===== src/rtl/fir_seq_ctrl.sv =====
// Sequencer for a symmetric FIR MAC datapath: deserializes samples, drives tap-pair reads and MAC strobes, saturates results.
// Optional FIR_ROUND_EN: round half-up before the accumulator shift instead of flooring.
module fir_seq_ctrl #(
  parameter int NTAPS   = 16,
  parameter int DW      = 16,
  parameter int ACCW    = 36,
  parameter int SHIFT   = 15,
  parameter int MAC_LAT = 2
) (
  input  logic                       clk,
  input  logic                       rst_n,
  input  logic                       filter,
  input  logic                       bit_in,
  input  logic                       bit_vld,
  input  logic                       full,
  input  logic signed [ACCW-1:0]     acc_in,
  output logic                       wr_en,
  output logic [$clog2(NTAPS)-1:0]   wr_addr,
  output logic [DW-1:0]              wr_data,
  output logic [$clog2(NTAPS)-1:0]   rd_addr_a,
  output logic [$clog2(NTAPS)-1:0]   rd_addr_b,
  output logic [$clog2(NTAPS/2)-1:0] coef_addr,
  output logic                       mac_clr,
  output logic                       mac_en,
  output logic                       mac_last,
  output logic [DW-1:0]              dout,
  output logic                       push,
  output logic                       overrun
);

  localparam int AW   = $clog2(NTAPS);
  localparam int CW   = $clog2(NTAPS/2);
  localparam int CNTW = $clog2(NTAPS + MAC_LAT);
  localparam int BITW = $clog2(DW);

  localparam logic signed [ACCW:0] SAT_MAX = {{(ACCW-DW+2){1'b0}}, {(DW-1){1'b1}}};
  localparam logic signed [ACCW:0] SAT_MIN = ~SAT_MAX;

  typedef enum logic [2:0] {IDLE, CLR, LOAD, CALC, WAIT, OUT} state_t;

  state_t            state_q, state_d;
  logic [CNTW-1:0]   cnt_q, cnt_d;
  logic [AW-1:0]     head_q, head_d;
  logic [AW-1:0]     newest_q, newest_d;
  logic [DW-2:0]     shreg_q, shreg_d;
  logic [BITW-1:0]   bitcnt_q, bitcnt_d;
  logic [DW-1:0]     pend_q, pend_d;
  logic              pend_vld_q, pend_vld_d;
  logic              overrun_q, overrun_d;
  logic [DW-1:0]     dout_q, dout_d;

  logic              consume;
  logic [AW-1:0]     k_ext;
  logic signed [ACCW:0] acc_ext;
  logic signed [ACCW:0] acc_sh;
  logic [DW-1:0]     sat_val;

  always_ff @(posedge clk or negedge rst_n) begin
    if (!rst_n) begin
      state_q    <= IDLE;
      cnt_q      <= '0;
      head_q     <= '0;
      newest_q   <= '0;
      shreg_q    <= '0;
      bitcnt_q   <= '0;
      pend_q     <= '0;
      pend_vld_q <= 1'b0;
      overrun_q  <= 1'b0;
      dout_q     <= '0;
    end else begin
      state_q    <= state_d;
      cnt_q      <= cnt_d;
      head_q     <= head_d;
      newest_q   <= newest_d;
      shreg_q    <= shreg_d;
      bitcnt_q   <= bitcnt_d;
      pend_q     <= pend_d;
      pend_vld_q <= pend_vld_d;
      overrun_q  <= overrun_d;
      dout_q     <= dout_d;
    end
  end

  assign consume = (state_q == LOAD) && pend_vld_q;
  assign overrun = overrun_q;

  // A sample completing while pend is still held (and not being taken this cycle) is dropped.
  always_comb begin
    shreg_d    = shreg_q;
    bitcnt_d   = bitcnt_q;
    pend_d     = pend_q;
    pend_vld_d = pend_vld_q;
    overrun_d  = overrun_q;
    if (state_q == IDLE || state_q == CLR) begin
      bitcnt_d   = '0;
      pend_vld_d = 1'b0;
      if (state_q == CLR) begin
        overrun_d = 1'b0;
      end
    end else begin
      if (consume) begin
        pend_vld_d = 1'b0;
      end
      if (bit_vld) begin
        shreg_d = {shreg_q[DW-3:0], bit_in};
        if (bitcnt_q == BITW'(DW-1)) begin
          bitcnt_d = '0;
          if (pend_vld_q && !consume) begin
            overrun_d = 1'b1;
          end else begin
            pend_d     = {shreg_q, bit_in};
            pend_vld_d = 1'b1;
          end
        end else begin
          bitcnt_d = bitcnt_q + BITW'(1);
        end
      end
    end
  end

  always_comb begin
    acc_ext = {acc_in[ACCW-1], acc_in};
`ifdef FIR_ROUND_EN
    acc_ext = acc_ext + {{(ACCW+1-SHIFT){1'b0}}, 1'b1, {(SHIFT-1){1'b0}}};
`endif
    acc_sh = acc_ext >>> SHIFT;
    if (acc_sh > SAT_MAX) begin
      sat_val = {1'b0, {(DW-1){1'b1}}};
    end else if (acc_sh < SAT_MIN) begin
      sat_val = {1'b1, {(DW-1){1'b0}}};
    end else begin
      sat_val = acc_sh[DW-1:0];
    end
  end

  always_comb begin
    state_d   = state_q;
    cnt_d     = cnt_q;
    head_d    = head_q;
    newest_d  = newest_q;
    dout_d    = dout_q;
    wr_en     = 1'b0;
    wr_addr   = '0;
    wr_data   = '0;
    rd_addr_a = '0;
    rd_addr_b = '0;
    coef_addr = '0;
    mac_clr   = 1'b0;
    mac_en    = 1'b0;
    mac_last  = 1'b0;
    push      = 1'b0;
    k_ext     = AW'(cnt_q[CW-1:0]);
    case (state_q)
      IDLE: begin
        if (filter) begin
          state_d = CLR;
          cnt_d   = '0;
        end
      end
      CLR: begin
        wr_en   = 1'b1;
        wr_addr = cnt_q[AW-1:0];
        if (cnt_q == CNTW'(NTAPS-1)) begin
          cnt_d   = '0;
          state_d = LOAD;
        end else begin
          cnt_d = cnt_q + CNTW'(1);
        end
      end
      LOAD: begin
        if (pend_vld_q) begin
          wr_en    = 1'b1;
          wr_addr  = head_q;
          wr_data  = pend_q;
          newest_d = head_q;
          head_d   = head_q + AW'(1);
          cnt_d    = '0;
          state_d  = CALC;
        end else if (!filter) begin
          state_d = IDLE;
        end
      end
      // Pair k taps the k-th newest sample against its mirror, the k-th oldest.
      CALC: begin
        rd_addr_a = newest_q - k_ext;
        rd_addr_b = newest_q + AW'(1) + k_ext;
        coef_addr = cnt_q[CW-1:0];
        mac_en    = 1'b1;
        mac_clr   = (cnt_q == '0);
        mac_last  = (cnt_q == CNTW'(NTAPS/2-1));
        if (mac_last) begin
          cnt_d   = '0;
          state_d = WAIT;
        end else begin
          cnt_d = cnt_q + CNTW'(1);
        end
      end
      WAIT: begin
        if (cnt_q == CNTW'(MAC_LAT-1)) begin
          cnt_d   = '0;
          state_d = OUT;
        end else begin
          cnt_d = cnt_q + CNTW'(1);
        end
      end
      OUT: begin
        if (!full) begin
          push    = 1'b1;
          dout_d  = sat_val;
          state_d = LOAD;
        end
      end
      default: begin
        state_d = IDLE;
      end
    endcase
  end

  // The fresh result is visible during the push cycle and held afterwards.
  assign dout = push ? sat_val : dout_q;

endmodule


===== config.mk =====
export PLATFORM = ihp-sg13g2
export DESIGN_NAME = fir_seq_ctrl
export DESIGN_NICKNAME = d
export VERILOG_FILES = /design/src/rtl/fir_seq_ctrl.sv
export SDC_FILE = /design/constraint.sdc
export NUM_CORES = 1
export LEC_CHECK = 0
export ABC_AREA = 0
export BUFFER_PORTS_ARGS = -buffer_cell sg13g2_buf_4
export CAP_MARGIN = 15
export CORE_MARGIN = 22
export CORE_UTILIZATION = 35
export CTS_CLUSTER_SIZE = 7
export DETAILED_ROUTE_END_ITERATION = 12
export PLACE_DENSITY = 0.56
export SLEW_MARGIN = 20
export SYNTH_ARGS = -nofsm -noshare
export SYNTH_HDL_FRONTEND = slang
export SYNTH_SLANG_ARGS = --single-unit

===== constraint.sdc =====
create_clock -name clk -period 1.1 [get_ports clk]
set_input_delay 0.055 -clock clk [delete_from_list [all_inputs] [get_ports clk]]
set_output_delay 0.055 -clock clk [all_outputs]
set_load 0.01 [all_outputs]

Yosys cells after proc, flatten, opt, wreduce, memory -nomap -nowiden
Index checks and enable logic that the tools add are counted.
{ "totals": {"register_bits": 69, "input_bits": 42, "output_inout_bits": 53} }
{ "op_classes": {"n_addsub": 6, "order_cmp": 2, "eq_ne": 17, "muxes": 44, "bitwise": 3, "n_reduce_logical": 17} }
{ "ops": {"columns": ["operator", "n"], "rows": [
  ["$mux 16", 5],
  ["$mux 5", 5],
  ["$pmux 5 s5", 1],
  ["$mux 3", 8],
  ["$mux 4", 6],
  ["$gt 21x16->1 const B", 1],
  ["$lt 21x16->1 const B", 1],
  ["$pmux 3 s6", 1],
  ["$mux 1", 16],
  ["$add 4x1->4 const B", 3],
  ["$ne 2x2->1 const B", 5],
  ["$pmux 4 s2", 1],
  ["$reduce_and 4->1", 2],
  ["$eq 3x2->1 const B", 2],
  ["$eq 3x3->1 const B", 2],
  ["$reduce_and 2->1", 3],
  ["$reduce_and 6->1", 1],
  ["$reduce_bool 2->1", 3],
  ["$add 5x1->5 const B", 1],
  ["$eq 5x1->1 const B", 1],
  ["$eq 5x3->1 const B", 1],
  ["$eq 5x4->1 const B", 1],
  ["$logic_not 5->1", 1],
  ["$reduce_bool 5->1", 1],
  ["other kinds (13)", 17]
]} }

Longest topological paths before layout
Gate-level depths: netlist (run 1).
{ "depth": {"word_depth": 8, "depth_mapped": 8, "depth_no_buf": 5} }

Worst setup path after synthesis (run 1)
Ideal clock, no wire load.
{ "synth_path": {"kind": "reg-to-reg", "startpoint": "register state_q[1]", "endpoint": "register dout_q[10]", "setup_time_ps": 159, "arrival_ps": 910, "required_time_ps": 941, "setup_slack_ps": 31, "stages_incl_launch_ff": 7, "path_buffers": 3, "synth_period_minus_slack_ps": 1069, "cell_sequence": "dfrbpq_1 > buf_2 > nand2b_1 > nand2b_1 > buf_1 > buf_1 > o21ai_1"} }
{ "synth_between": {"elab_chain_len": 2} }
{ "synth_lines": {"columns": ["element", "line", "rtl"], "rows": [
  ["start, declared", "41", "state_t state_q, state_d;"],
  ["start signal, assigned", "71", "state_q <= state_d;"],
  ["$eq 3x3->1", "153", "case (state_q)"],
  ["$reduce_and 2->1 (no source line)", null, null],
  ["end signal, assigned", "80", "dout_q <= dout_d;"],
  ["end, declared", "50", "logic [DW-1:0] dout_q, dout_d;"]
]} }
No other way between the ends.
A chain may end at the register's enable or synchronous reset.

Worst setup path in the final report (run 1)
{ "layout_path": {"startpoint": "register state_q[1]", "endpoint": "output dout[2]"} }
{ "layout_between": {"elab_chain_len": 3} }
{ "layout_lines": {"columns": ["element", "line", "rtl"], "rows": [
  ["$eq 3x3->1", "153", null],
  ["$mux 1", "153", null],
  ["$mux 16", "220", "assign dout = push ? sat_val : dout_q;"],
  ["end, declared", "26", "output logic [DW-1:0] dout,"]
]} }
No other way between the ends.

==> flow_metrics.env, run 1 <==
export IMPL_grt_max_degree=17
export IMPL_worstSetupPathType="reg -> out"
export IMPL_drv_fanout=1
export IMPL_drt_initial_drc_count=104
export IMPL_dr_total_vias=2946
export IMPL_antenna_found_initial=0
export IMPL_drv_slew=0
export IMPL_yosys_top_cells_count="dfrbpq_1 (69), o21ai_1 (44), mux2_1 (38)"
export IMPL_grt_pass1_wl_mm=20.6
export IMPL_synth_most_common_cell="dfrbpq_1"
export IMPL_n_antenna_cell=0
export IMPL_ioPinCount=95
export IMPL_timing_slew_headroom_pct=84.8
export IMPL_p_per_area_nw_per_um2=784
export IMPL_clk_path_buf_depth=2
export IMPL_hold_path_endpoint="dout_q[10]"
export IMPL_violations="fanout limit, setup timing"
export IMPL_h_tree_depth=4
export IMPL_core_rowCount=34
export IMPL_via_per_inst=5.48
export IMPL_leakagePower_nw=567
export IMPL_hp_class="in -> reg"
export IMPL_drive_gt1_share_pct=32.0
export IMPL_die_h_um=176
export IMPL_place_congestion=0.510
export IMPL_clock_skew_ps=3.47
export IMPL_postSynthCellCount=333
export IMPL_grt_usage_pct=5.89
export IMPL_wl_mm=13.0
export IMPL_crit_fanout=6
export IMPL_ir_drop_v=0.00962
export IMPL_fp_dieW_um=176
export IMPL_maxCapViolations=0
export IMPL_finalWorstSetupSlack_ps=-210
export IMPL_synth_top_area_share_pct=55.1
export IMPL_routedWlPerCell_um=24.2
export IMPL_drt_pass1_iterations=4
export IMPL_synthTopCellsByArea="dfrbpq_1 (55%), mux2_1 (11%), o21ai_1 (6.5%)"
export IMPL_worst_pin_slew_ps=382
export IMPL_syn2layout_area_growth_pct=50.8
export IMPL_yosysWarnings=1
export IMPL_clkLatencyLatePin_ps=330
export IMPL_port_buffers=79
export IMPL_post_dp_hpwl_mm=9.67
export IMPL_timing_final_crit_share_pct=119
export IMPL_cts_root_buf="buf_4"
export IMPL_fmax_mhz=763
export IMPL_yosysTopAreaCell="dfrbpq_1"
export IMPL_synth_nets=375
export IMPL_synth_seq_cells=69
export IMPL_worst_ep_arrival_time_ps=1250
export IMPL_reg2reg_slack_ps=-190
export IMPL_taps=0
export IMPL_grt_pass1_vias=3066
export IMPL_cts_num_sinks=69
export IMPL_preCtsSetupSlack_ps=-9.52
export IMPL_startpoint_type="flip-flop"
export IMPL_start_util_pct=36.2
export IMPL_synth_main_ff_cell="dfrbpq_1"
export IMPL_whs_ps=55.3
export IMPL_die_area_um2=31100
export IMPL_grt_overflow_total=0
export IMPL_fill_cells=922
export IMPL_outcome="complete, but fails checks"
export IMPL_rsz0062_at_grt="true"
export IMPL_clkTransAtPathRegs_ps=30
export IMPL_cts_buffers=17
export IMPL_final_nets=571
export IMPL_hold_start="acc_in[25]"
export IMPL_fin_util_pct=54.5
export IMPL_required_ps=1040
export IMPL_rr_endpoint="dout_q[14]"
export IMPL_rr_startpoint="state_q[1]"
export IMPL_drc=0
export IMPL_synth_seq_area_share_pct=55.1
export IMPL_end_kind="output port"
export IMPL_final_antenna_net_count=0
export IMPL_ff2ff_path_depth=12
export IMPL_coreArea_um2=17000
export IMPL_hold_depth=4
export IMPL_cts_tree="done"
export IMPL_finalSetupViolCount=58
export IMPL_finalHoldViolations=0
export IMPL_avgSynthCellArea_um2=18.4
export IMPL_synth_distinct_cells=29
export IMPL_period_minus_slack_ps=1310
export IMPL_synth_area_um2=6130
==> layer usage <==
metal	up-vias	routed length [um]	part of all wire [%]	track usage, %
Metal1	1591	-	-	-
Metal2	1322	7550	58	15.9
Metal3	33	5340	41	8.56
Metal4	0	136	1.0	0
Metal5	-	0	0	0
==> registers in the layout, summed over array words and instances (netlist names), 3 cells and up <==
name and flops:
shreg_q 15, head_q 4, newest_q 4, cnt_q 5, dout_q 16, state_q 3
bitcnt_q 4, pend_q 16
==> per-stage QoR <==
step | std cells | TNS (ps) | total power, mW | area, um2
floorplan | 333 | 0 | 4.54 | 6130
global placement | 448 | 0 | 5.07 | 7680
detailed placement | 448 | -34.5 | 5.08 | 7680
CTS | 533 | -10360 | 7.17 | 9020
global route | 538 | -15040 | 7.55 | 9250
finish | 538 | -9260 | 7.25 | 9250
==> where the power goes <==
part | internal [mW] | switching (mW)
registers | 3.72 | 0.113
logic | 0.888 | 0.707
clock network | 1.12 | 0.697
==> layout make-up <==
cell class	count	area, um2	area share, %
multi-input cells	229	2560	27.7
clock buffers	17	392	4.24
clock inverters	11	59.9	0.647
flip-flops and latches	69	3390	36.7
inverters	14	79.8	0.863
repair buffers	198	2770	29.9
==> cell families after synthesis <==
logic type / count (synthesis) / share of synthesized area (%)
buffers and inverters: 35 / 4.61
flip-flops: 69 / 55.1
multiplexers: 38 / 11.2
XOR/XNOR: 15 / 3.55
AND/OR/NAND/NOR: 113 / 15.9
AO/OA/AOI/OAI: 63 / 9.58
==> worst max-delay path by stage <==
| stage | start | end | slack [ps] | depth (start not counted) |
|---|---|---|---|---|
| final | state_q[1] | dout[2] | -210 | 7 |
| after global routing | state_q[1] | dout[3] | -320 | 7 |
| after CTS | state_q[1] | dout[5] | -220 | 7 |
| after detailed placement | bitcnt_q[1] | pend_q[0] | -10 | 7 |
| after global placement | bitcnt_q[1] | pend_q[0] | 9 | 7 |
| after floorplan | state_q[1] | dout_q[10] | 30 | 6 |
==> what timing repair did <==
action | in CTS | in global routing
pin swaps | 22 | 18
gates resized for setup | 54 | 32
endpoints found under the setup margin | 66 | 87
setup buffers | 45 | 23
endpoints found under the hold margin | 17 | 0
hold buffers | 13 | 0
cloned | 0 | 0
==> critical path: stages (launching register included) <==
cell and delay, ps:
dfrbpq_2 190, buf_8 70, nand2b_1 80, nand2b_1 120
buf_8 110, buf_8 80, o21ai_1 120, buf_4 140
==> cells in the final DEF, fill, tap and decap left out, types with 2 or more instances in the layout <==
master and count:
nand4_1 2, and2_2 6, buf_8 49, nor2_1 19
nor2b_1 5, dfrbpq_1 62, nand3b_1 2, a22oi_1 4
nand3_1 3, nand2b_1 4, buf_4 69, inv_2 2
o21ai_1 44, a21oi_2 4, nor2_2 4, nor3_1 2
dlygate4sd3_1 13, buf_2 16, or2_1 5, buf_16 4
dfrbpq_2 7, nand2_1 25, mux2_1 37, nor4_1 2
and3_1 2, or4_1 2, a21oi_1 9, buf_1 64
nand2_2 3, xnor2_1 10, nor2b_2 4, and2_1 20
inv_1 23, xor2_1 5
(Power assumes the default switching activity.)
==> inputs of run 2 (changes only) <==
--- a/config.mk
+++ b/config.mk
@@ -9,10 +9,10 @@
 export BUFFER_PORTS_ARGS = -buffer_cell sg13g2_buf_4
 export CAP_MARGIN = 15
 export CORE_MARGIN = 22
-export CORE_UTILIZATION = 35
+export CORE_UTILIZATION = 40
 export CTS_CLUSTER_SIZE = 7
 export DETAILED_ROUTE_END_ITERATION = 12
-export PLACE_DENSITY = 0.56
+export PLACE_DENSITY = 0.63
 export SLEW_MARGIN = 20
 export SYNTH_ARGS = -nofsm -noshare
 export SYNTH_HDL_FRONTEND = slang
==> run 2 against run 1 <==
The run still ends with fanout limit, setup timing unresolved. Non-clock buffer count is 10 higher. Sequential cell count stayed put. Highest routed layer is now Metal5. Via count is 0.92% higher. Global-route usage is 0.34 points higher. Core utilization is 11 points higher.
==> flow_metrics.env, run 2 (synthesis results as in run 1) <==
export IMPL_hp_class="in -> reg"
export IMPL_cts_num_sinks=69
export IMPL_core_rowCount=32
export IMPL_timing_final_crit_share_pct=117
export IMPL_clkTransAtPathRegs_ps=30
export IMPL_start_util_pct=41.1
export IMPL_tns_ps=-7760
export IMPL_internal_power_mw=5.81
export IMPL_finalSetupViolCount=57
export IMPL_finalWorstSetupSlack_ps=-185
export IMPL_reg_top3="dout_q: 16 flops, pend_q: 16 flops, shreg_q: 15 flops"
export IMPL_die_h_um=168
export IMPL_cts_buffers=17
export IMPL_outcome="complete, but fails checks"
export IMPL_required_ps=1040
export IMPL_rsz0062_at_grt="true"
export IMPL_drv_slew=0
export IMPL_fmax_mhz=778
export IMPL_final_cell_area_um2=9710
export IMPL_grt_usage_pct=6.23
export IMPL_h_tree_depth=4
export IMPL_crit_fanout=6
export IMPL_clkLatencyLatePin_ps=330
export IMPL_grt_pass1_vias=3161
export IMPL_end_kind="output port"
export IMPL_worst_ep_arrival_time_ps=1230
export IMPL_syn2layout_area_growth_pct=58.3
export IMPL_n_antenna_cell=0
export IMPL_drt_pass1_iterations=4
export IMPL_grt_max_degree=17
export IMPL_fp_dieW_um=168
export IMPL_placed_area_um2=7620
export IMPL_drc=0
export IMPL_layout_commonest_cell="buf_4"
export IMPL_cts_tree="done"
export IMPL_maxCapViolations=0
export IMPL_ioPinCount=95
export IMPL_drt_initial_drc_count=142
export IMPL_period_minus_slack_ps=1290
export IMPL_violations="fanout limit, setup timing"
export IMPL_ir_drop_v=0.0186
export IMPL_drv_fanout=1
export IMPL_place_congestion=0.520
export IMPL_dr_total_vias=2973
export IMPL_power_total_mw=7.35
export IMPL_final_cell_mix="buf_4 (64), dfrbpq_1 (62), buf_1 (62)"
export IMPL_cts_root_buf="buf_4"
export IMPL_via_per_inst=5.43
export IMPL_final_nets=581
export IMPL_die_area_um2=28200
export IMPL_whs_ps=11.4
export IMPL_post_dp_hpwl_mm=9.07
export IMPL_fin_cells=548
export IMPL_coreArea_um2=14900
export IMPL_worst_pin_slew_ps=357
export IMPL_routedWlPerCell_um=23.2
export IMPL_wl_mm=12.7
export IMPL_port_buffers=79
export IMPL_finalHoldViolations=0
export IMPL_startpoint_type="flip-flop"
export IMPL_preCtsSetupSlack_ps=-22.4
export IMPL_clock_skew_ps=2.10
export IMPL_worstSetupPathType="reg -> out"
export IMPL_switchingPower_mw=1.54
export IMPL_switching_share_pct=21.0
export IMPL_pwr_share_comb_pct=23.3
export IMPL_antenna_found_initial=0
export IMPL_power_frac_seq_pct=52.1
export IMPL_fin_util_pct=65.1
export IMPL_leakagePower_nw=430
export IMPL_timing_slew_headroom_pct=85.8
export IMPL_post_place_cells=443
export IMPL_final_antenna_net_count=0
export IMPL_grt_pass1_wl_mm=20.0
export IMPL_grt_overflow_total=0
export IMPL_taps=0
export IMPL_pwr_share_clk_pct=24.7
export IMPL_drive_gt1_share_pct=36.1
export IMPL_p_per_area_nw_per_um2=757
export IMPL_clk_path_buf_depth=2
-- run 2: layout make-up --
class | instances | area [um2]
fillers | 700 | 5210
flip-flops and latches | 69 | 3390
repair buffers | 208 | 3170
multi-input cells | 229 | 2610
clock buffers | 17 | 392
inverters | 14 | 88.9
clock inverters | 11 | 59.9
-- run 2: final timing paths --
path,endpoint,from,cells after the start,slack (ps)
min reg2reg,head_q[3],head_q[3],1,300
min in group asynchronous,dout_q[10],rst_n,2,310
max in group asynchronous,state_q[1],rst_n,4,420
max,wr_data[11],state_q[0],7,-190
max reg2reg,dout_q[2],state_q[1],11,-150
min,dout_q[5],acc_in[20],3,10
-- run 2: timing repair --
item,in CTS,in global routing
resized for setup,74,64
hold buffers,8,0
hold endpoints to repair,12,0
setup buffers,54,33
endpoints found under the setup margin,67,87
pin swaps,30,30
-- run 2: critical path: stages, from the launching register on --
cell and delay, ps:
dfrbpq_2 210, nor2_2 60, and2_1 110, and2_2 160
buf_8 110, buf_16 70, and2_1 100, buf_8 80
-- run 2: power groups by stage --
stage	Sequential [mW]	Combinational (mW)	Clock, mW
final	3.83	1.71	1.81
after global routing	3.84	1.87	1.94
after CTS	3.82	1.58	1.84
after detailed placement	3.85	1.20	0
after global placement	3.85	1.19	0
after floorplan	3.79	0.747	0
-- run 2: per-layer routing --
metal | routed length (um) | global-route usage (%)
Metal2 | 7600 | 16.9
Metal3 | 4930 | 8.96
Metal4 | 162 | 0
Metal5 | 38 | 0
==> inputs of run 3 (changes only) <==
==> constraint.sdc (replaced) <==
create_clock -name clk -period 1.1 [get_ports clk]
set_input_delay 0.22 -clock clk [delete_from_list [all_inputs] [get_ports clk]]
set_output_delay 0.22 -clock clk [all_outputs]
set_load 0.01 [all_outputs]
==> run 3 against run 2 <==
Via count shrank 3.1%. Critical path type unchanged. Sequential share of layout area is 2.6 points higher. Worst setup slack lost 170 ps. Clock skew grew 1.5 ps. The run still ends with fanout limit, setup timing unresolved. Largest power group unchanged. Global-route usage about the same. Sequential cell count is the same.
==> flow_metrics.env, run 3 (synthesis results as in run 1) <==
export IMPL_outcome="complete, but fails checks"
export IMPL_violations="fanout limit, setup timing"
export IMPL_finalSetupViolCount=58
export IMPL_routedWlPerCell_um=23.5
export IMPL_worst_ep_arrival_time_ps=1240
export IMPL_timing_final_crit_share_pct=132
export IMPL_final_antenna_net_count=0
export IMPL_final_cell_mix="buf_4 (83), buf_1 (72), dfrbpq_1 (62)"
export IMPL_reg2reg_slack_ps=-10
export IMPL_period_minus_slack_ps=1460
export IMPL_switchingPower_mw=1.52
export IMPL_hp_class="in -> async"
export IMPL_timing_slew_headroom_pct=91.5
export IMPL_pwr_share_comb_pct=20.9
export IMPL_start_util_pct=41.1
export IMPL_drv_slew=0
export IMPL_whs_ps=90.1
export IMPL_fmax_mhz=686
export IMPL_core_rowCount=32
export IMPL_fin_util_pct=60.5
export IMPL_taps=0
export IMPL_die_h_um=168
export IMPL_dr_max_layer_used="Metal4"
export IMPL_syn2layout_area_growth_pct=47.2
export IMPL_drc=0
export IMPL_post_place_cells=474
export IMPL_startpoint_type="flip-flop"
export IMPL_cts_hold_buf=0
export IMPL_cts_tree="done"
export IMPL_cts_buffers=17
export IMPL_post_dp_hpwl_mm=9.47
export IMPL_drv_fanout=1
export IMPL_n_antenna_cell=0
export IMPL_final_cell_area_um2=9030
export IMPL_clock_skew_ps=3.60
export IMPL_tns_ps=-15960
export IMPL_place_congestion=0.537
export IMPL_power_total_mw=7.17
export IMPL_preCtsSetupSlack_ps=-209
export IMPL_coreArea_um2=14900
export IMPL_metal4WireLength_um=194
export IMPL_placed_area_um2=7860
export IMPL_finalHoldViolations=0
export IMPL_drt_pass1_iterations=4
export IMPL_grt_usage_pct=6.21
export IMPL_antenna_found_initial=0
export IMPL_power_frac_seq_pct=53.5
export IMPL_worstSetupPathType="reg -> out"
export IMPL_grt_pass1_wl_mm=19.8
export IMPL_grt_overflow_total=0
export IMPL_via_per_inst=5.37
export IMPL_die_area_um2=28200
export IMPL_ir_drop_v=0.0111
export IMPL_grt_max_degree=17
export IMPL_clkTransAtPathRegs_ps=40
export IMPL_fp_dieW_um=168
export IMPL_clkLatencyLatePin_ps=330
export IMPL_final_nets=569
export IMPL_end_kind="output port"
export IMPL_maxCapViolations=0
export IMPL_leakagePower_nw=446
export IMPL_dr_total_vias=2880
export IMPL_cts_root_buf="buf_4"
export IMPL_reg_top3="dout_q: 16 flops, pend_q: 16 flops, shreg_q: 15 flops"
export IMPL_drt_initial_drc_count=133
export IMPL_required_ps=880
export IMPL_wl_metal3_mm=5.07
export IMPL_wl_mm=12.6
export IMPL_wl_metal2_mm=7.35
export IMPL_rsz0062_at_grt="true"
export IMPL_fin_cells=536
export IMPL_crit_fanout=7
export IMPL_ioPinCount=95
export IMPL_switching_share_pct=21.2
export IMPL_h_tree_depth=4
export IMPL_port_buffers=79
export IMPL_clk_path_buf_depth=2
export IMPL_internal_power_mw=5.65
export IMPL_pwr_share_clk_pct=25.6
export IMPL_layout_commonest_cell="buf_4"
export IMPL_p_per_area_nw_per_um2=794
export IMPL_drive_gt1_share_pct=31.7
export IMPL_finalWorstSetupSlack_ps=-357
export IMPL_cts_num_sinks=69
export IMPL_grt_pass1_vias=3071
export IMPL_worst_pin_slew_ps=214
run 3: worst max-delay path, stage by stage, from the launching register on:
cell      delay, ps
dfrbpq_2        210
nor2_2           90
and2_1          110
and2_2          160
buf_4           140
and2_1          100
buf_4            90
run 3: area by class of cell:
type / instances / area [um2]
fill: 763 / 5890
sequential: 69 / 3390
multi-input combinational: 229 / 2560
timing repair buffer: 196 / 2540
clock buffer: 17 / 392
inverter: 14 / 83.5
clock inverter: 11 / 59.9
run 3: final timing paths:
check	from	cells after the start	endpoint
setup / recovery	state_q[0]	6	wr_data[11]
hold / removal	rst_n	1	dout_q[0]
setup reg to reg	bitcnt_q[0]	7	pend_q[0]
hold reg to reg	dout_q[11]	2	dout_q[11]
max in group asynchronous	rst_n	3	state_q[1]
min in group clk	bit_in	2	shreg_q[0]
run 3: repair_timing:
| item | in CTS | in global routing |
|---|---|---|
| pin swaps | 12 | 18 |
| resized for setup | 36 | 31 |
| setup buffers | 34 | 23 |
| setup endpoints to repair | 74 | 86 |
run 3: power by group through the flow:
stage	clock network [mW]	registers, mW	logic [mW]
finish	1.84	3.84	1.50
global route	1.98	3.85	1.65
CTS	1.87	3.83	1.46
detailed placement	0	3.85	1.30
global placement	0	3.84	1.27
floorplan	0	3.79	0.748
run 3: per-layer routing:
metal | up-vias | GRT usage [%]
Metal1 | 1575 | -
Metal2 | 1282 | 16.8
Metal3 | 23 | 8.95
Metal4 | 0 | 0
Metal5 | - | 0
